This design was run with modified .lib files in place of the original ASAP7 PDK's. Gate delays, capacitances and power were changed (see the excerpt below), so these are not the results of the original ASAP7. The PDK's .lef, .gds and wire RC files are unchanged.

<file path="src/rtl/nmr_adc_acq_ctrl.sv">
// NMR acquisition controller: captures N ADC samples per window rising edge,
// packs sample pairs into 32-bit FIFO words, counts echoes, flags scan end.
//
// Ports:
//   ADC_CLK, RESET            clock and synchronous active-high reset
//   ACQ_WND_DLY               delayed acquisition window (rising edge = trigger)
//   ADC_DATA                  ADC sample, valid every cycle
//   SAMPLES_PER_ECHO          samples per echo, latched at trigger
//   ECHOES_PER_SCAN           echoes per scan, latched at trigger
//   FIFO_FULL, CLR_OVF        FIFO back-pressure and overflow clear
//   ACQ_EN                    high for exactly the N capture cycles
//   FIFO_WR, FIFO_DATA        write strobe and packed {odd, even} word
//   ECHO_CNT, SCAN_DONE       next echo index and end-of-scan pulse
//   OVERFLOW                  sticky dropped-word flag
module nmr_adc_acq_ctrl #(
  parameter int ADC_WIDTH = 14,
  parameter int CNT_WIDTH = 16
) (
  input  logic                 ADC_CLK,
  input  logic                 RESET,
  input  logic                 ACQ_WND_DLY,
  input  logic [ADC_WIDTH-1:0] ADC_DATA,
  input  logic [CNT_WIDTH-1:0] SAMPLES_PER_ECHO,
  input  logic [CNT_WIDTH-1:0] ECHOES_PER_SCAN,
  input  logic                 FIFO_FULL,
  input  logic                 CLR_OVF,
  output logic                 ACQ_EN,
  output logic                 FIFO_WR,
  output logic [31:0]          FIFO_DATA,
  output logic [CNT_WIDTH-1:0] ECHO_CNT,
  output logic                 SCAN_DONE,
  output logic                 OVERFLOW
);

  typedef enum logic {
    IDLE,
    ACQ
  } state_e;

  state_e               state_q, state_d;
  logic                 wnd_q, wnd_d;
  logic [CNT_WIDTH-1:0] n_q, n_d;
  logic [CNT_WIDTH-1:0] e_q, e_d;
  logic [CNT_WIDTH-1:0] k_q, k_d;
  logic [15:0]          lo_q, lo_d;
  logic                 acq_en_q, acq_en_d;
  logic                 fifo_wr_q, fifo_wr_d;
  logic [31:0]          fifo_data_q, fifo_data_d;
  logic [CNT_WIDTH-1:0] echo_q, echo_d;
  logic                 done_q, done_d;
  logic                 ovf_q, ovf_d;

  logic [15:0]          adc_ext;
  logic                 trig;
  logic                 last;
  logic                 word_rdy;
  logic [31:0]          word;
  logic [CNT_WIDTH-1:0] e_last;

  assign adc_ext = 16'(ADC_DATA);
  assign trig    = ACQ_WND_DLY & ~wnd_q;
  assign last    = (k_q == n_q - CNT_WIDTH'(1));
  // E=0 is treated as a one-echo scan
  assign e_last  = (e_q == '0) ? '0 : e_q - CNT_WIDTH'(1);

  always_comb begin
    state_d     = state_q;
    wnd_d       = ACQ_WND_DLY;
    n_d         = n_q;
    e_d         = e_q;
    k_d         = k_q;
    lo_d        = lo_q;
    acq_en_d    = acq_en_q;
    fifo_wr_d   = 1'b0;
    fifo_data_d = fifo_data_q;
    echo_d      = echo_q;
    done_d      = 1'b0;
    ovf_d       = ovf_q & ~CLR_OVF;
    word_rdy    = 1'b0;
    word        = '0;
    unique case (state_q)
      IDLE: begin
        if (trig && SAMPLES_PER_ECHO != '0) begin
          n_d      = SAMPLES_PER_ECHO;
          e_d      = ECHOES_PER_SCAN;
          k_d      = '0;
          acq_en_d = 1'b1;
          state_d  = ACQ;
        end
      end
      ACQ: begin
        k_d = k_q + CNT_WIDTH'(1);
        if (!k_q[0]) begin
          lo_d = adc_ext;
          // odd N: flush the lone even sample with a zero high half
          if (last) begin
            word_rdy = 1'b1;
            word     = {16'h0000, adc_ext};
          end
        end else begin
          word_rdy = 1'b1;
          word     = {adc_ext, lo_q};
        end
        if (word_rdy) begin
          if (FIFO_FULL) begin
            ovf_d = 1'b1;
          end else begin
            fifo_wr_d   = 1'b1;
            fifo_data_d = word;
          end
        end
        if (last) begin
          acq_en_d = 1'b0;
          state_d  = IDLE;
          if (echo_q == e_last) begin
            echo_d = '0;
            done_d = 1'b1;
          end else begin
            echo_d = echo_q + CNT_WIDTH'(1);
          end
        end
      end
      default: state_d = IDLE;
    endcase
  end

  always_ff @(posedge ADC_CLK) begin
    if (RESET) begin
      state_q     <= IDLE;
      wnd_q       <= 1'b0;
      n_q         <= '0;
      e_q         <= '0;
      k_q         <= '0;
      lo_q        <= '0;
      acq_en_q    <= 1'b0;
      fifo_wr_q   <= 1'b0;
      fifo_data_q <= '0;
      echo_q      <= '0;
      done_q      <= 1'b0;
      ovf_q       <= 1'b0;
    end else begin
      state_q     <= state_d;
      wnd_q       <= wnd_d;
      n_q         <= n_d;
      e_q         <= e_d;
      k_q         <= k_d;
      lo_q        <= lo_d;
      acq_en_q    <= acq_en_d;
      fifo_wr_q   <= fifo_wr_d;
      fifo_data_q <= fifo_data_d;
      echo_q      <= echo_d;
      done_q      <= done_d;
      ovf_q       <= ovf_d;
    end
  end

  assign ACQ_EN    = acq_en_q;
  assign FIFO_WR   = fifo_wr_q;
  assign FIFO_DATA = fifo_data_q;
  assign ECHO_CNT  = echo_q;
  assign SCAN_DONE = done_q;
  assign OVERFLOW  = ovf_q;

endmodule

</file>
<file path="config.mk">
export PLATFORM = asap7
export DESIGN_NAME = nmr_adc_acq_ctrl
export DESIGN_NICKNAME = d
export VERILOG_FILES = /design/src/rtl/nmr_adc_acq_ctrl.sv
export SDC_FILE = /design/constraint.sdc
export NUM_CORES = 1
export LEC_CHECK = 0
export BC_NLDM_LIB_FILES = /design/modified/asap7sc7p5t_AO_RVT_FF_nldm_211120.lib /design/modified/asap7sc7p5t_INVBUF_RVT_FF_nldm_220122.lib /design/modified/asap7sc7p5t_OA_RVT_FF_nldm_211120.lib /design/modified/asap7sc7p5t_SIMPLE_RVT_FF_nldm_211120.lib /design/modified/asap7sc7p5t_SEQ_RVT_FF_nldm_220123.lib
export BUFFER_PORTS_ARGS = -buffer_cell BUFx2_ASAP7_75t_R
export CAP_MARGIN = 20
export CORE_UTILIZATION = 45
export CORNER = BC
export CTS_CLUSTER_SIZE = 30
export DETAILED_ROUTE_END_ITERATION = 10
export GPL_TIMING_DRIVEN = 1
export PLACE_DENSITY_LB_ADDON = 0.12
export SETUP_SLACK_MARGIN = 15.0
export SYNTH_ARGS = -nofsm -noshare
export SYNTH_HDL_FRONTEND = slang
export SYNTH_SLANG_ARGS = --single-unit
</file>
<file path="constraint.sdc">
# times in ps, capacitances in fF
create_clock -name ADC_CLK -period 485 [get_ports ADC_CLK]
set_clock_uncertainty 15 [all_clocks]
set_input_delay 72.75 -clock ADC_CLK [delete_from_list [all_inputs] [get_ports ADC_CLK]]
set_output_delay 72.75 -clock ADC_CLK [all_outputs]
set_load 3 [all_outputs]
</file>
<file path="asap7_excerpts/config.mk">
# Some lines of asap7/config.mk
# The design's config.mk overrides what is set with ?=.
export DONT_USE_CELLS          = *x1p*_ASAP7* *xp*_ASAP7*
export DONT_USE_CELLS          += SDF* ICG*
export MIN_ROUTING_LAYER       ?= M2
export MIN_CLK_ROUTING_LAYER   ?= M4
export MAX_ROUTING_LAYER       ?= M7
</file>
<file path="asap7_excerpts/tech.lef">
# Some lines of asap7/lef/asap7_tech_1x_201209.lef
LAYER M2
  TYPE ROUTING ;
  DIRECTION HORIZONTAL ;
  WIDTH 0.018 ;
  PITCH 0.045 0.036 ;
END M2
LAYER M3
  TYPE ROUTING ;
  DIRECTION VERTICAL ;
  PITCH 0.036 ;
  WIDTH 0.018 ;
END M3
LAYER M4
  TYPE ROUTING ;
  DIRECTION HORIZONTAL ;
  PITCH 0.048 ;
  WIDTH 0.024 ;
END M4
LAYER M5
  TYPE ROUTING ;
  DIRECTION VERTICAL ;
  PITCH 0.048 ;
  WIDTH 0.024 ;
END M5
LAYER M6
  TYPE ROUTING ;
  DIRECTION HORIZONTAL ;
  PITCH 0.064 ;
  WIDTH 0.032 ;
END M6
LAYER M7
  TYPE ROUTING ;
  DIRECTION VERTICAL ;
  PITCH 0.064 ;
  WIDTH 0.032 ;
  TYPE ROUTING ;
  DIRECTION VERTICAL ;
END M7
# Some lines of asap7/lef/asap7sc7p5t_28_R_1x_220121a.lef
SITE asap7sc7p5t
  CLASS CORE ;
  SIZE 0.054 BY 0.270 ;
END asap7sc7p5t
</file>
<file path="asap7_excerpts/setRC.tcl">
# Some lines of asap7/setRC.tcl
# Resistance in kohm and capacitance in fF, per um of wire. Final timing uses extracted values instead.
set_layer_rc -layer M2 -resistance 4.62311E-02 -capacitance 1.84542E-01
set_layer_rc -layer M3 -resistance 3.63251E-02 -capacitance 1.53955E-01
set_layer_rc -layer M4 -resistance 2.03083E-02 -capacitance 1.89434E-01
set_layer_rc -layer M5 -resistance 1.93005E-02 -capacitance 1.71593E-01
set_layer_rc -layer M6 -resistance 1.18619E-02 -capacitance 1.76146E-01
set_layer_rc -layer M7 -resistance 1.25311E-02 -capacitance 1.47030E-01
set_wire_rc -signal -resistance 3.23151E-02 -capacitance 1.73323E-01
set_wire_rc -clock -resistance 5.13971E-02 -capacitance 1.44549E-01
</file>
<file path="asap7_excerpts/modified/cells.lib">
/* modified .lib: these are not the original PDK's values */
/* An excerpt, not the whole library; the values are the modified ones that the flow read. It holds,
   for a selection of cell families, the type with the most instances after synthesis of run 1. It
   also covers part of the worst setup path after layout of run 1. Delay tables are given for some
   arcs of that path, cut to the rows and columns near its slews and loads. Where several tables fit
   an arc's edges, the slowest sets its delay; tables that set no delay on this path are left out.
   Further tables are examples, with their first few index points only. Units and nominal
   conditions, the same in each file, are given once. Everything else is left out. */
/* /design/modified/asap7sc7p5t_AO_RVT_FF_nldm_211120.lib (modified) */
library (asap7sc7p5t_AO_RVT_FF_nldm_211120) {
  delay_model : table_lookup;
  capacitive_load_unit (1,ff);
  leakage_power_unit : "1pW";
  time_unit : "1ps";
  voltage_unit : "1V";
  nom_voltage : 0.77;
  lu_table_template (delay_template_7x7_x1) {
    variable_1 : input_net_transition;
    variable_2 : total_output_net_capacitance;
  }
  cell (AO21x1_ASAP7_75t_R) {
    area : 0.08748;
    leakage_power () {
      value : 159.109;
    }
    pin (Y) {
      direction : output;
      function : "(A1 * A2) + (B)";
      timing () {
        related_pin : "A1";
        timing_sense : positive_unate;
        timing_type : combinational;
        cell_rise (delay_template_7x7_x1) {
          index_1 ("5, 10, 20");
          index_2 ("0.72, 1.44");
          values ( \
            "14.0283, 16.6162", \
            "15.0271, 17.6193", \
            "16.6809, 19.3205" \
          );
        }
      }
    }
    pin (A1) {
      direction : input;
      capacitance : 0.508407;
    }
    pin (A2) {
      direction : input;
      capacitance : 0.520022;
    }
    pin (B) {
      direction : input;
      capacitance : 0.52026;
    }
  }
}
/* /design/modified/asap7sc7p5t_INVBUF_RVT_FF_nldm_220122.lib (modified) */
library (asap7sc7p5t_INVBUF_RVT_FF_nldm_211120) {
  lu_table_template (delay_template_7x7_x1) {
    variable_1 : input_net_transition;
    variable_2 : total_output_net_capacitance;
  }
  power_lut_template (power_template_7x7_x1) {
    variable_1 : input_transition_time;
    variable_2 : total_output_net_capacitance;
  }
  cell (BUFx2_ASAP7_75t_R) {
    area : 0.0729;
    leakage_power () {
      value : 75.6714;
    }
    pin (Y) {
      direction : output;
      function : "A";
      internal_power () {
        related_pin : "A";
        rise_power (power_template_7x7_x1) {
          index_1 ("5, 10, 20");
          index_2 ("1.44, 2.88, 5.76");
          values ( \
            "0.189258, 0.197895, 0.207062", \
            "0.183593, 0.191113, 0.19984", \
            "0.178783, 0.184037, 0.188712" \
          );
        }
      }
    }
    pin (A) {
      direction : input;
      capacitance : 0.600124;
    }
  }
  cell (BUFx6f_ASAP7_75t_R) {
    area : 0.1458;
    pin (Y) {
      direction : output;
      function : "A";
      timing () {
        related_pin : "A";
        timing_sense : positive_unate;
        timing_type : combinational;
        cell_fall (delay_template_7x7_x1) {
          index_1 ("20, 40");
          index_2 ("5.76, 11.52, 23.04");
          values ( \
            "26.2228, 30.1528, 37.1844", \
            "32.7555, 36.8677, 44.051" \
          );
        }
      }
    }
    pin (A) {
      direction : input;
      capacitance : 1.38649;
    }
  }
  cell (INVx1_ASAP7_75t_R) {
    area : 0.04374;
    leakage_power () {
      value : 35.8778;
    }
    pin (Y) {
      direction : output;
      function : "!A";
      timing () {
        related_pin : "A";
        timing_sense : negative_unate;
        timing_type : combinational;
        cell_rise (delay_template_7x7_x1) {
          index_1 ("5, 10");
          index_2 ("0.72, 1.44");
          values ( \
            "5.61139, 7.74504", \
            "7.20825, 9.56193" \
          );
        }
      }
    }
    pin (A) {
      direction : input;
      capacitance : 0.615344;
    }
  }
}
/* /design/modified/asap7sc7p5t_OA_RVT_FF_nldm_211120.lib (modified) */
library (asap7sc7p5t_OA_RVT_FF_nldm_211120) {
  lu_table_template (delay_template_7x7_x1) {
    variable_1 : input_net_transition;
    variable_2 : total_output_net_capacitance;
  }
  power_lut_template (power_template_7x7_x1) {
    variable_1 : input_transition_time;
    variable_2 : total_output_net_capacitance;
  }
  cell (OA211x2_ASAP7_75t_R) {
    area : 0.11664;
    leakage_power () {
      value : 169.2;
    }
    pin (Y) {
      direction : output;
      function : "(A1 * B * C) + (A2 * B * C)";
      internal_power () {
        related_pin : "C";
        when : "(!A1 * A2 * B)";
        rise_power (power_template_7x7_x1) {
          index_1 ("5, 10, 20");
          index_2 ("1.44, 2.88");
          values ( \
            "0.162054, 0.16629", \
            "0.160551, 0.164644", \
            "0.158685, 0.162143" \
          );
        }
      }
    }
    pin (A1) {
      direction : input;
      capacitance : 0.378816;
    }
    pin (A2) {
      direction : input;
      capacitance : 0.399293;
    }
    pin (B) {
      direction : input;
      capacitance : 0.305912;
    }
    pin (C) {
      direction : input;
      capacitance : 0.313083;
    }
  }
  cell (OA21x2_ASAP7_75t_R) {
    area : 0.10206;
    pin (Y) {
      direction : output;
      function : "(A1 * B) + (A2 * B)";
      timing () {
        related_pin : "B";
        timing_sense : positive_unate;
        timing_type : combinational;
        when : "(A1 * !A2)";
        cell_fall (delay_template_7x7_x1) {
          index_1 ("10, 20");
          index_2 ("1.44, 2.88");
          values ( \
            "21.6054, 24.9167", \
            "26.3543, 29.6962" \
          );
        }
      }
    }
    pin (A1) {
      direction : input;
      capacitance : 0.43285;
    }
    pin (A2) {
      direction : input;
      capacitance : 0.453943;
    }
    pin (B) {
      direction : input;
      capacitance : 0.445425;
    }
  }
}
/* /design/modified/asap7sc7p5t_SIMPLE_RVT_FF_nldm_211120.lib (modified) */
library (asap7sc7p5t_SIMPLE_RVT_FF_nldm_250407) {
  lu_table_template (delay_template_7x7) {
    variable_1 : input_net_transition;
    variable_2 : total_output_net_capacitance;
  }
  cell (AND2x4_ASAP7_75t_R) {
    area : 0.1458;
    pin (Y) {
      direction : output;
      function : "(A * B)";
      timing () {
        related_pin : "B";
        timing_sense : positive_unate;
        timing_type : combinational;
        cell_rise (delay_template_7x7) {
          index_1 ("10, 20");
          index_2 ("2.88, 5.76, 11.52");
          values ( \
            "24.8101, 28.7974, 35.7024", \
            "28.9352, 32.9461, 39.8488" \
          );
        }
      }
    }
    pin (A) {
      direction : input;
      capacitance : 0.823652;
    }
    pin (B) {
      direction : input;
      capacitance : 0.793729;
    }
  }
  cell (AND3x1_ASAP7_75t_R) {
    area : 0.08748;
    cell_leakage_power : 114.134;
    leakage_power () {
      value : 114.134;
    }
    pin (Y) {
      direction : output;
      function : "(A * B * C)";
    }
    pin (A) {
      direction : input;
      capacitance : 0.476925;
    }
    pin (B) {
      direction : input;
      capacitance : 0.447086;
    }
    pin (C) {
      direction : input;
      capacitance : 0.471154;
    }
  }
  cell (NAND2x1_ASAP7_75t_R) {
    area : 0.08748;
    cell_leakage_power : 83.9762;
    leakage_power () {
      value : 83.9762;
    }
    pin (Y) {
      direction : output;
      function : "(!A) + (!B)";
      timing () {
        related_pin : "A";
        timing_sense : negative_unate;
        timing_type : combinational;
        cell_rise (delay_template_7x7) {
          index_1 ("5, 10");
          index_2 ("0.72, 1.44");
          values ( \
            "14.0364, 17.6605", \
            "17.0031, 20.6488" \
          );
        }
      }
    }
    pin (A) {
      direction : input;
      capacitance : 0.971082;
    }
    pin (B) {
      direction : input;
      capacitance : 0.972495;
    }
  }
  cell (NOR2x1_ASAP7_75t_R) {
    area : 0.08748;
    cell_leakage_power : 53.6713;
    leakage_power () {
      value : 53.6713;
    }
    pin (Y) {
      direction : output;
      function : "(!A * !B)";
      timing () {
        related_pin : "A";
        timing_sense : negative_unate;
        timing_type : combinational;
        cell_rise (delay_template_7x7) {
          index_1 ("5, 10");
          index_2 ("0.72, 1.44");
          values ( \
            "11.8755, 15.1818", \
            "14.0086, 17.4204" \
          );
        }
      }
    }
    pin (A) {
      direction : input;
      capacitance : 0.849763;
    }
    pin (B) {
      direction : input;
      capacitance : 0.861268;
    }
  }
  cell (OR3x1_ASAP7_75t_R) {
    area : 0.08748;
    cell_leakage_power : 72.8067;
    leakage_power () {
      value : 72.8067;
    }
    pin (Y) {
      direction : output;
      function : "(A) + (B) + (C)";
    }
    pin (A) {
      direction : input;
      capacitance : 0.483734;
    }
    pin (B) {
      direction : input;
      capacitance : 0.453758;
    }
    pin (C) {
      direction : input;
      capacitance : 0.478238;
    }
  }
  cell (OR4x1_ASAP7_75t_R) {
    area : 0.10206;
    pin (Y) {
      direction : output;
      function : "(A) + (B) + (C) + (D)";
      timing () {
        related_pin : "D";
        timing_sense : positive_unate;
        timing_type : combinational;
        cell_fall (delay_template_7x7) {
          index_1 ("10, 20, 40");
          index_2 ("0.72, 1.44");
          values ( \
            "43.6122, 48.3857", \
            "46.1125, 50.8991", \
            "50.0576, 54.9458" \
          );
        }
      }
    }
    pin (A) {
      direction : input;
      capacitance : 0.486128;
    }
    pin (B) {
      direction : input;
      capacitance : 0.454097;
    }
    pin (C) {
      direction : input;
      capacitance : 0.453127;
    }
    pin (D) {
      direction : input;
      capacitance : 0.466528;
    }
  }
  cell (OR5x1_ASAP7_75t_R) {
    area : 0.11664;
    pin (Y) {
      direction : output;
      function : "(A) + (B) + (C) + (D) + (E)";
      timing () {
        related_pin : "D";
        timing_sense : positive_unate;
        timing_type : combinational;
        cell_fall (delay_template_7x7) {
          index_1 ("5, 10, 20");
          index_2 ("0.72, 1.44, 2.88, 5.76");
          values ( \
            "51.4856, 56.7557, 65.3164, 79.4166", \
            "53.035, 58.3082, 66.8469, 80.9628", \
            "55.7795, 61.0525, 69.5864, 83.705" \
          );
        }
      }
    }
    pin (A) {
      direction : input;
      capacitance : 0.419832;
    }
    pin (B) {
      direction : input;
      capacitance : 0.386634;
    }
    pin (C) {
      direction : input;
      capacitance : 0.385151;
    }
    pin (D) {
      direction : input;
      capacitance : 0.385451;
    }
    pin (E) {
      direction : input;
      capacitance : 0.41562;
    }
  }
  cell (TIELOx1_ASAP7_75t_R) {
    area : 0.04374;
    cell_leakage_power : 2.26732;
    leakage_power () {
      value : 2.26732;
    }
    pin (L) {
      direction : output;
      function : "0";
    }
  }
  cell (XNOR2x2_ASAP7_75t_R) {
    area : 0.16038;
    cell_leakage_power : 174.432;
    leakage_power () {
      value : 174.432;
    }
    pin (Y) {
      direction : output;
      function : "(A * B) + (!A * !B)";
      timing () {
        related_pin : "B";
        timing_sense : negative_unate;
        timing_type : combinational;
        when : "!A";
        cell_fall (delay_template_7x7) {
          index_1 ("20, 40");
          index_2 ("1.44, 2.88");
          values ( \
            "52.5738, 57.4965", \
            "57.5953, 62.4728" \
          );
        }
      }
    }
    pin (A) {
      direction : input;
      capacitance : 0.85497;
    }
    pin (B) {
      direction : input;
      capacitance : 0.801329;
    }
  }
}
/* /design/modified/asap7sc7p5t_SEQ_RVT_FF_nldm_220123.lib (modified) */
library (asap7sc7p5t_SEQ_RVT_FF_nldm_220123) {
  lu_table_template (delay_template_7x7) {
    variable_1 : input_net_transition;
    variable_2 : total_output_net_capacitance;
  }
  power_lut_template (passive_power_template_7x1) {
    variable_1 : input_transition_time;
  }
  cell (DFFHQNx1_ASAP7_75t_R) {
    area : 0.2916;
    leakage_power () {
      value : 135.628;
    }
    pin (QN) {
      direction : output;
      function : "IQN";
      timing () {
        related_pin : "CLK";
        timing_sense : non_unate;
        timing_type : rising_edge;
        cell_rise (delay_template_7x7) {
          index_1 ("10, 20, 40");
          index_2 ("1.44, 2.88");
          values ( \
            "49.4327, 56.4124", \
            "52.768, 59.7385", \
            "57.5192, 64.4873" \
          );
        }
      }
    }
    pin (CLK) {
      direction : input;
      capacitance : 0.54289;
      internal_power () {
        when : "(!D * !QN)";
        fall_power (passive_power_template_7x1) {
          index_1 ("5, 10, 20");
          values ( \
            "0.576651, 0.571996, 0.567854" \
          );
        }
      }
    }
    pin (D) {
      direction : input;
      capacitance : 0.646204;
    }
    ff (IQN,IQNN) {
      clocked_on : "CLK";
      next_state : "!D";
    }
  }
}
</file>
# results with the modified .lib
-- Use of the excerpt's cells after synthesis of run 1
- instances and area (library cell ; count ; area of all instances (µm²)):
    DFFHQNx1 ; 112 ; 32.659
    BUFx2 ; 98 ; 7.144
    INVx1 ; 95 ; 4.155
    NAND2x1 ; 70 ; 6.124
    OA211x2 ; 68 ; 7.932
    OR3x1 ; 43 ; 3.762
    XNOR2x2 ; 32 ; 5.132
    OA21x2 ; 29 ; 2.960
    AND3x1 ; 28 ; 2.449
    NOR2x1 ; 27 ; 2.362
    AO21x1 ; 20 ; 1.750
    OR4x1 ; 15 ; 1.531
    OR5x1 ; 10 ; 1.166
    AND2x4 ; 9 ; 1.312
    BUFx6f ; 6 ; 0.875
    TIELOx1 ; 1 ; 0.044
    other types (24) ; 127 ; 15.819
    total ; 790 ; 97.176

-- Worst setup path after layout of run 1, arc by arc
Loads are pin plus wire capacitance. Wire resistance can move a delay away from a plain table lookup.
- path kind: register to register
- clock arrival at the launching flip-flop: 79.6 ps
- arcs (library cell ; timing arc ; transitions ; input wire delay (ps) ; input transition (ps) ; output load (fF) ; cell delay (ps) ; arrival at the output (ps)):
    DFFHQNx1 ; CLK to QN ; rise to rise ; 0.0 ; 39.8 ; 1.61 ; 58.3 ; 137.9
    XNOR2x2 ; B to Y ; rise to fall ; 0.1 ; 23.5 ; 2.38 ; 56.5 ; 194.5
    XNOR2x1 ; B to Y ; fall to fall ; 0.3 ; 21.3 ; 0.80 ; 34.0 ; 228.8
    OR4x1 ; D to Y ; fall to fall ; 0.1 ; 20.1 ; 0.77 ; 46.5 ; 275.3
    OA21x2 ; B to Y ; fall to fall ; 0.1 ; 16.6 ; 1.26 ; 24.3 ; 299.7
    OR5x1 ; D to Y ; fall to fall ; 0.2 ; 11.7 ; 1.39 ; 58.4 ; 358.3
    BUFx6f ; A to Y ; fall to fall ; 0.0 ; 24.9 ; 9.39 ; 29.5 ; 387.8
    OR5x1 ; D to Y ; fall to fall ; 2.0 ; 19.5 ; 3.54 ; 72.4 ; 462.2
    XNOR2x2 ; A to Y ; fall to rise ; 0.5 ; 45.8 ; 0.97 ; 50.7 ; 513.4
    AND2x4 ; B to Y ; rise to rise ; 0.1 ; 15.1 ; 0.69 ; 23.9 ; 537.4
- data arrival time: 537.4 ps
- data required time: 536.2 ps
- path slack: -1.2 ps

# results with the modified .lib
==> results of run 1 <==
cell type report:
type                       instances  area (sq um)
tap                              108         3.149
sequential                       112         32.69
clock buffer                      11         1.429
fill                            1138         106.4
timing repair buffer             146         11.55
inverter                          95         4.155
clock inverter                     5         1.633
tie                                4        0.1750
multi-input combinational        474         52.20
through the flow:
stage / cells / TNS, ps
2_1_floorplan: 793 / 0
3_5_place_dp: 929 / -33.21
6_report: 955 / -1.225
4_1_cts: 950 / -1.372
3_3_place_gp: 929 / 0
5_1_grt: 955 / -14.89
sequential cells by signal, summed over array words and instances, names as in the netlist, 14 cells and up:
register	cells
ECHO_CNT	16
FIFO_DATA	28
e_q	16
k_q	16
lo_q	14
n_q	16
repair_timing:
action                                  CTS  global route
setup buffers                             3             4
resized for setup                         1             0
hold endpoints to repair                  1             1
pin swaps                                 6             4
endpoints found under the setup margin   22            31
hold buffers                              1             1
gates cloned                              1             0
kinds of logic (layout without fill, tap and decap cells):
logic type,after synthesis,after routing,share of synthesized area [%]
DFF,112,112,33.61
other,1,4,0.04501
xor gates and xnor gates,43,43,7.112
buffers and inverters,204,257,13.01
AOI/OAI and AO/OA,169,170,20.26
and+or+nand+nor,261,261,25.97
per-layer routing:
metal	part of all wire, %	track usage (%)
M2	41	20.58
M3	49	18.18
M4	6.9	2.569
M5	2.6	1.750
M6	0	0
M7	0	0
placed cells by master, fill, tap and decap left out, drive strengths merged, types with 13 or more instances in the layout:
master	n
OR4	15
XNOR2	33
AO21	20
DFFHQN	112
BUF	157
OAI22	15
AND2	26
AOI21	13
INV	95
AND4	16
OA211	68
NOR2	27
AND3	30
OR3	43
NAND2	70
OA21	30
final timing paths:
path | startpoint | endpoint | cells past startpoint
setup / recovery | k_q[12] | ECHO_CNT[13] | 9
hold / removal | SAMPLES_PER_ECHO[6] | n_q[6] | 2
setup reg to reg | k_q[12] | ECHO_CNT[13] | 9
hold reg to reg | OVERFLOW | OVERFLOW | 2
power breakdown:
part           switching, mW  internal, mW
registers             0.0128         0.290
clock network          0.139        0.0799
logic                 0.0800        0.0867
total                  0.232         0.456
critical path, stage by stage (launching register included):
cell	delay (ps)
DFFHQNx1	58
XNOR2x2	57
XNOR2x1	34
OR4x1	46
OA21x2	24
OR5x1	58
BUFx6f	30
OR5x1	72
XNOR2x2	51
AND2x4	24
==> impl_metrics.json, run 1 <==
{
  "clkSinkCount": 112,
  "firstDrtPassIters": 4,
  "synth_top_area_share_pct": 33.61,
  "drv_cap": 0,
  "drv_slew": 0,
  "fin_area_sq_um": 107.0,
  "finalCriticalPeriod_ps": 486.2,
  "synth_top_area_cell": "DFFHQNx1",
  "status": "finished with violations",
  "synth.distinct_cells": 40,
  "arrival_ps": 537,
  "peakVddDrop_mv": 2.264,
  "rrSetupSlack_ps": -1,
  "finalHoldViolCount": 0,
  "wl_m2_um": 848,
  "synth_ff_type": "DFFHQNx1",
  "cts_tree": "done",
  "p_total_uw": 688.2,
  "hold_ws_ps": 9.538,
  "layout_setup_ws_ps": -1.225,
  "dieArea_sq_um": 278.7,
  "cp_max_fo": 13,
  "ios": 103,
  "ys_ff_latch": 112,
  "utilization_pct": 50.14,
  "coreArea_sq_um": 213.4,
  "cts_root_buffer": "BUFx4",
  "p_leak_nw": 83.19,
  "drc_errors": 0,
  "cts_buffer_depth": 2,
  "die_h_um": 16.70,
  "final_nets": 893,
  "post-synth-top-count-cell": "DFFHQNx1",
  "powerDensity_mw_per_mm2": 6433,
  "synth_area_leaders": "DFFHQNx1 (34%), OA211x2 (8.2%), BUFx2 (7.4%)",
  "h-tree-depth": 3,
  "worstMarginPinSlew_ps": 110.0,
  "initial_core_util_pct": 45.54,
  "vias": 6833,
  "async_flop_share_pct": 0,
  "post_drt_wl_per_cell_um": 2.158,
  "grt_use_total_pct": 8.874,
  "route.m4.wl_um": 143,
  "wl_m3_um": 1014,
  "synth-seq-area-share_pct": 33.61,
  "min_period_over_period_pct": 100.3,
  "synth_warnings": 1,
  "cp.required_ps": 536,
  "pre_cts_ws_ps": -5.757,
  "grt_max_degree": 51,
  "setup_violations": 1,
  "drtIter0Drc": 145,
  "dieWidth_um": 16.70,
  "hp-class": "in2reg",
  "io_buffers": 98,
  "fmax_mhz": 2057,
  "grt_pass1_vias": 6448,
  "rows": 54,
  "path_clk_slew_ps": 40,
  "start_kind": "flip-flop",
  "vias_per_cell": 7.155,
  "slew_headroom_pct": 65.64,
  "clkLatencyLatePin_ps": 80,
  "critPathKind": "reg2reg",
  "cp-end-kind": "flip-flop",
  "netlist_instances": 790,
  "dpl_cell_area_sq_um": 103.0,
  "syn_area_sq_um": 97.18,
  "num_antenna_cells": 0,
  "numCtsBuffers": 9,
  "drive_above_1_share_pct": 40.85,
  "dp_hpwl_um": 1521,
  "antenna_left": 0,
  "grt_setup_unrepaired": "yes",
  "wl_um": 2061,
  "syn_to_final_growth_pct": 10.08,
  "violations": "setup timing",
  "grt_overflow": 0,
  "syn_area_per_cell_sq_um": 0.1230,
  "synth_common_cells": "DFFHQNx1 (112), BUFx2 (98), INVx1 (95), NAND2x1 (70), OA211x2 (68)",
  "gp_congestion": 0.5619,
  "grt_pass1_wl_um": 3226
}
(Power assumes the default switching activity.)
==> inputs of run 2 (changes only) <==
--- a/config.mk
+++ b/config.mk
@@ -8,7 +8,7 @@
 export BC_NLDM_LIB_FILES = /design/modified/asap7sc7p5t_AO_RVT_FF_nldm_211120.lib /design/modified/asap7sc7p5t_INVBUF_RVT_FF_nldm_220122.lib /design/modified/asap7sc7p5t_OA_RVT_FF_nldm_211120.lib /design/modified/asap7sc7p5t_SIMPLE_RVT_FF_nldm_211120.lib /design/modified/asap7sc7p5t_SEQ_RVT_FF_nldm_220123.lib
 export BUFFER_PORTS_ARGS = -buffer_cell BUFx2_ASAP7_75t_R
 export CAP_MARGIN = 20
-export CORE_UTILIZATION = 45
+export CORE_UTILIZATION = 53
 export CORNER = BC
 export CTS_CLUSTER_SIZE = 30
 export DETAILED_ROUTE_END_ITERATION = 10
# results with the modified .lib
==> run 2 against run 1 <==
  * Register-to-register slack gained 7 ps
  * Via count up 2.9%
  * The run now ends clean
  * Sequential share of layout area decreased by 0.27 points
  * Worst setup slack gained 6.6 ps
  * Global-route usage grew 1.3 points
  * Total power up 1.2%
  * Core utilization grew 10 points
  * Wire length decreased by 1.1%
  * First-iteration DRC count grew 32%
  * Die area fell by 13%
  * Maximum frequency rose by 1.4%
  * Critical path type unchanged
  * Largest power group unchanged
==> impl_metrics.json, run 2 (synthesis gave the netlist of run 1 again) <==
{
  "clkSinkCount": 112,
  "vias_per_cell": 7.354,
  "hold_start": "ECHOES_PER_SCAN[14]",
  "path_clk_slew_ps": 39,
  "mostFrequentLayoutCells": "DFFHQNx1 (110), BUFx2 (101), INVx1 (95), OA211x2 (68), NAND2x1 (65)",
  "syn_to_final_growth_pct": 11.07,
  "p_leak_nw": 84.88,
  "final_nets": 904,
  "grt_max_degree": 60,
  "drv_slew": 0,
  "start_kind": "flip-flop",
  "drv_cap": 0,
  "coreArea_sq_um": 178.6,
  "min_period_over_period_pct": 98.88,
  "firstDrtPassIters": 4,
  "ios": 103,
  "peakVddDrop_mv": 2.548,
  "final_common_cell": "DFFHQNx1",
  "grt_setup_unrepaired": "yes",
  "cp.required_ps": 538,
  "cts_root_buffer": "BUFx4",
  "vias": 7030,
  "finalHoldViolCount": 0,
  "reg2reg_from": "n_q[0]",
  "dp_hpwl_um": 1497,
  "rows": 49,
  "cts_buffer_depth": 2,
  "hp-class": "in2reg",
  "finalCriticalPeriod_ps": 479.6,
  "grt_use_total_pct": 10.20,
  "post_drt_wl_per_cell_um": 2.133,
  "drc_errors": 0,
  "p_total_uw": 696.4,
  "gp_congestion": 0.5833,
  "setup_violations": 0,
  "die_h_um": 15.54,
  "critPathKind": "reg2reg",
  "status": "finished clean",
  "dieWidth_um": 15.54,
  "numCtsBuffers": 9,
  "cp_max_fo": 6,
  "drtIter0Drc": 191,
  "antenna_left": 0,
  "hold_depth": 2,
  "dieArea_sq_um": 241.5,
  "largest_register_ffs": 28,
  "drive_above_1_share_pct": 42.42,
  "wl_m2_um": 809,
  "initial_core_util_pct": 54.41,
  "clkLatencyLatePin_ps": 80,
  "wl_um": 2039,
  "route.m4.wl_um": 159,
  "h-tree-depth": 3,
  "grt_pass1_wl_um": 3225,
  "wl_m3_um": 987,
  "io_buffers": 98,
  "cts_tree": "done",
  "utilization_pct": 60.43,
  "slew_headroom_pct": 64.81,
  "arrival_ps": 532,
  "r2r_cells": 8,
  "grt_overflow": 0,
  "hold_ws_ps": 7.906,
  "num_antenna_cells": 0,
  "grt_pass1_vias": 6511,
  "r2r-end": "ECHO_CNT[13]",
  "powerDensity_mw_per_mm2": 6452,
  "cp-end-kind": "flip-flop",
  "worstMarginPinSlew_ps": 112.6,
  "hold_path_end": "e_q[14]",
  "rrSetupSlack_ps": 5,
  "fmax_mhz": 2085
}
==> run 2: changes by cell type in the layout (fill, tap and decap cells not counted), sizes merged <==
cell,before,now
AOI21,13,14
INV,95,96
OR5,10,11
CKINVDC,5,4
BUF,157,166
==> run 2: metrics by stage <==
step	TNS [ps]	instance area, sq um	setup slack (ps)	cells
after global placement	-23.44	103.5	-4.971	929
after CTS	0	107.1	9.491	952
after floorplan	0	97.90	7.515	793
after detailed placement	-128.2	103.5	-13.46	929
final	0	107.9	5.418	956
after global routing	0	107.9	0.6400	956
==> run 2: what timing repair did <==
action / in CTS / in global routing
gates resized for setup: 3 / 12
endpoints found under the hold margin: 2 / 0
endpoints found under the setup margin: 30 / 38
setup buffers: 2 / 2
pin swaps: 5 / 10
cloned: 3 / 2
hold buffers: 2 / 0
==> run 2: worst max-delay path by stage <==
stage | start | endpoint | cells past startpoint
2_1_floorplan | n_q[1] | FIFO_DATA[12] | 13
6_report | n_q[0] | ECHO_CNT[13] | 8
3_5_place_dp | n_q[12] | ECHO_CNT[13] | 8
4_1_cts | n_q[0] | ECHO_CNT[13] | 8
5_1_grt | n_q[0] | ECHO_CNT[13] | 8
3_3_place_gp | n_q[1] | ECHO_CNT[13] | 8
==> run 2: layout make-up <==
| cell class | count | area (sq um) |
|---|---|---|
| clock buffers | 11 | 1.473 |
| clock inverters | 5 | 1.400 |
| fillers | 993 | 70.67 |
| inverters | 95 | 4.155 |
| multi-input cells | 476 | 52.90 |
| flip-flops and latches | 112 | 32.69 |
| well taps | 98 | 2.858 |
| tie cells | 4 | 0.1750 |
| repair buffers | 155 | 12.29 |
==> run 2: critical path, cell delays in order, from the launching register on <==
cell,delay (ps)
DFFHQNx1,64
AND5x2,57
XNOR2x2,51
AO221x1,25
AO22x2,24
OR5x2,79
OR5x1,78
XNOR2x2,51
AND2x4,24
==> run 2: report_power, final <==
group | internal, mW | leakage [nW] | switching, mW
Combinational | 0.0909 | 66.6 | 0.0837
Clock | 0.0809 | 1.72 | 0.139
Sequential | 0.290 | 16.5 | 0.0122
Total | 0.461 | 84.9 | 0.235
==> run 2: per-layer routing <==
layer  GRT usage [%]  vias to the layer above  share of wire [%]
M7                 0                        -                  0
M6                 0                        0                  0
M5             3.174                        0                4.1
M4             2.635                       86                7.8
M3             20.36                      377                 48
M2             23.47                     3802                 40
M1                 -                     2765                  -
==> inputs of run 3 (changes only) <==
--- a/config.mk
+++ b/config.mk
@@ -8,7 +8,9 @@
 export BC_NLDM_LIB_FILES = /design/modified/asap7sc7p5t_AO_RVT_FF_nldm_211120.lib /design/modified/asap7sc7p5t_INVBUF_RVT_FF_nldm_220122.lib /design/modified/asap7sc7p5t_OA_RVT_FF_nldm_211120.lib /design/modified/asap7sc7p5t_SIMPLE_RVT_FF_nldm_211120.lib /design/modified/asap7sc7p5t_SEQ_RVT_FF_nldm_220123.lib
 export BUFFER_PORTS_ARGS = -buffer_cell BUFx2_ASAP7_75t_R
 export CAP_MARGIN = 20
-export CORE_UTILIZATION = 53
+export CELL_PAD_IN_SITES_DETAIL_PLACEMENT = 1
+export CELL_PAD_IN_SITES_GLOBAL_PLACEMENT = 2
+export CORE_UTILIZATION = 34
 export CORNER = BC
 export CTS_CLUSTER_SIZE = 30
 export DETAILED_ROUTE_END_ITERATION = 10
# results with the modified .lib
==> run 3 against run 2 <==
  * Worst hold slack lost 0.21 ps
  * Cell count grew 2.9%
  * Largest power group unchanged
  * Final area grew 0.69%
  * Critical endpoint is now ECHO_CNT[2]
  * Highest routed layer unchanged
==> impl_metrics.json, run 3 (synthesis gave the netlist of run 1 again) <==
{
  "crit_chain": "AND5x2 -> AND2x4 -> XNOR2x2 -> AO221x1 -> OR5x2 -> BUFx6f -> OR4x1 -> XNOR2x2 -> AND2x4",
  "hold_start": "ECHOES_PER_SCAN[4]",
  "dieArea_sq_um": 357.4,
  "p_total_uw": 672.1,
  "vias_per_cell": 7.104,
  "grt_pass1_vias": 6792,
  "post_drt_wl_per_cell_um": 2.334,
  "cp-end-kind": "flip-flop",
  "netSwitchingFraction_pct": 35.04,
  "path_clk_slew_ps": 40,
  "setup_violations": 0,
  "cts_buffer_depth": 2,
  "r2r-end": "ECHO_CNT[2]",
  "drive_above_1_share_pct": 43.37,
  "h-tree-depth": 3,
  "final_common_cell": "DFFHQNx1",
  "vias": 6990,
  "fmax_mhz": 2087,
  "critPathKind": "reg2reg",
  "path_buf_inv": 1,
  "clkPwrFrac_pct": 29.3,
  "antenna_left": 0,
  "status": "finished clean",
  "utilization_pct": 38.53,
  "grt_use_total_pct": 7.686,
  "grt_overflow": 0,
  "rows": 62,
  "ios": 103,
  "rrSetupSlack_ps": 6,
  "fillCellCount": 1727,
  "fin_tns_setup_ps": 0,
  "clkLatencyLatePin_ps": 80,
  "num_antenna_cells": 0,
  "grt_setup_unrepaired": "yes",
  "wl_um": 2297,
  "clkSinkCount": 112,
  "reg2reg_from": "n_q[2]",
  "drv_cap": 0,
  "regArea_sq_um": 32.70,
  "cp.required_ps": 537,
  "cpPeakStageDelay_ps": 79,
  "finalHoldViolCount": 0,
  "multiInputGateArea_sq_um": 53.16,
  "finalCriticalPeriod_ps": 479.3,
  "cts_root_buffer": "BUFx4",
  "slowest_stage": "OR5x2",
  "start_kind": "flip-flop",
  "seq_power_share_pct": 44.9,
  "slew_headroom_pct": 57.85,
  "largest_register_ffs": 28,
  "die_h_um": 18.91,
  "initial_core_util_pct": 34.46,
  "numCtsBuffers": 9,
  "arrival_ps": 531,
  "drc_errors": 0,
  "hold_path_end": "e_q[4]",
  "dp_hpwl_um": 1720,
  "firstDrtPassIters": 4,
  "coreArea_sq_um": 282.0,
  "p_sw_uw": 235.5,
  "final_nets": 906,
  "hold_depth": 2,
  "peakVddDrop_mv": 1.762,
  "cp_max_fo": 6,
  "drtIter0Drc": 112,
  "gp_congestion": 0.5574,
  "worstMarginPinSlew_ps": 134.9,
  "grt_pass1_wl_um": 3531,
  "grt_max_degree": 43,
  "dieWidth_um": 18.91,
  "cts_tree": "done",
  "internal_power_uw": 436.5,
  "combPwrFrac_pct": 25.8,
  "hp-class": "in2reg",
  "mostFrequentLayoutCells": "DFFHQNx1 (109), BUFx2 (101), INVx1 (95), OA211x2 (68), NAND2x1 (57)",
  "r2r_cells": 9,
  "crit_family": "simple AND/OR/NAND/NOR gates",
  "powerDensity_mw_per_mm2": 6184,
  "io_buffers": 98,
  "drv_slew": 0,
  "min_period_over_period_pct": 98.82,
  "syn_to_final_growth_pct": 11.84,
  "p_leak_nw": 85.29
}
[run 3: layout make-up]
class | instances | area share, %
clock buffers | 9 | 0.8452
clock inverters | 7 | 1.261
repair buffers | 158 | 11.58
tie cells | 4 | 0.1610
flip-flops and latches | 112 | 30.09
multi-input cells | 475 | 48.91
inverters | 95 | 3.823
well taps | 124 | 3.327
[run 3: power groups by stage]
stage	clock, mW	sequential, mW	combinational, mW
2_1_floorplan	0	0.314	0.146
3_3_place_gp	0	0.312	0.167
3_5_place_dp	0	0.312	0.169
4_1_cts	0.202	0.302	0.173
5_1_grt	0.212	0.303	0.182
6_report	0.197	0.302	0.173
[run 3: per-stage QoR]
step                      cells  area [sq um]  setup WS, ps  hold slack, ps
after floorplan             793         97.90         7.515           45.59
after global placement      953         104.1        -1.941           44.57
after CTS                   982         108.3         3.825          0.2769
after global routing        984         108.7        -3.991           2.798
after detailed placement    953         104.1        -6.210           45.23
final                       984         108.7         5.737           7.697
[run 3: worst max path at each step]
stage | startpoint | to | depth (start not counted)
2_1_floorplan | n_q[1] | FIFO_DATA[12] | 13
3_3_place_gp | n_q[0] | ECHO_CNT[2] | 9
3_5_place_dp | n_q[0] | ECHO_CNT[2] | 9
4_1_cts | n_q[2] | ECHO_CNT[2] | 9
5_1_grt | n_q[4] | ECHO_CNT[14] | 9
6_report | n_q[2] | ECHO_CNT[2] | 9
[run 3: worst reg2reg max path: cells and delay by family, from the launching register on]
kind / cells / stage delay [ps]
simple gates: 5 / 234
xor+xnor: 2 / 95
flops: 1 / 66
buf+inv: 1 / 33
compound gates: 1 / 27
[run 3: layer usage]
metal	share of wire, %	up-vias	wire (um)	global-route usage, %
M1	-	2765	-	-
M2	44	3901	1017	18.12
M3	48	245	1106	15.51
M4	4.4	79	100	1.640
M5	3.1	0	72	2.021
M6	0	0	0	0
M7	0	-	0	0
[run 3: timing repair]
item                       in CTS  in global routing
hold buffers                    1                  1
hold endpoints to repair        1                  1
setup endpoints to repair      30                 44
cloned                          4                  1
pin swaps                      18                 10
resized for setup              17                  5
setup buffers                   8                  0
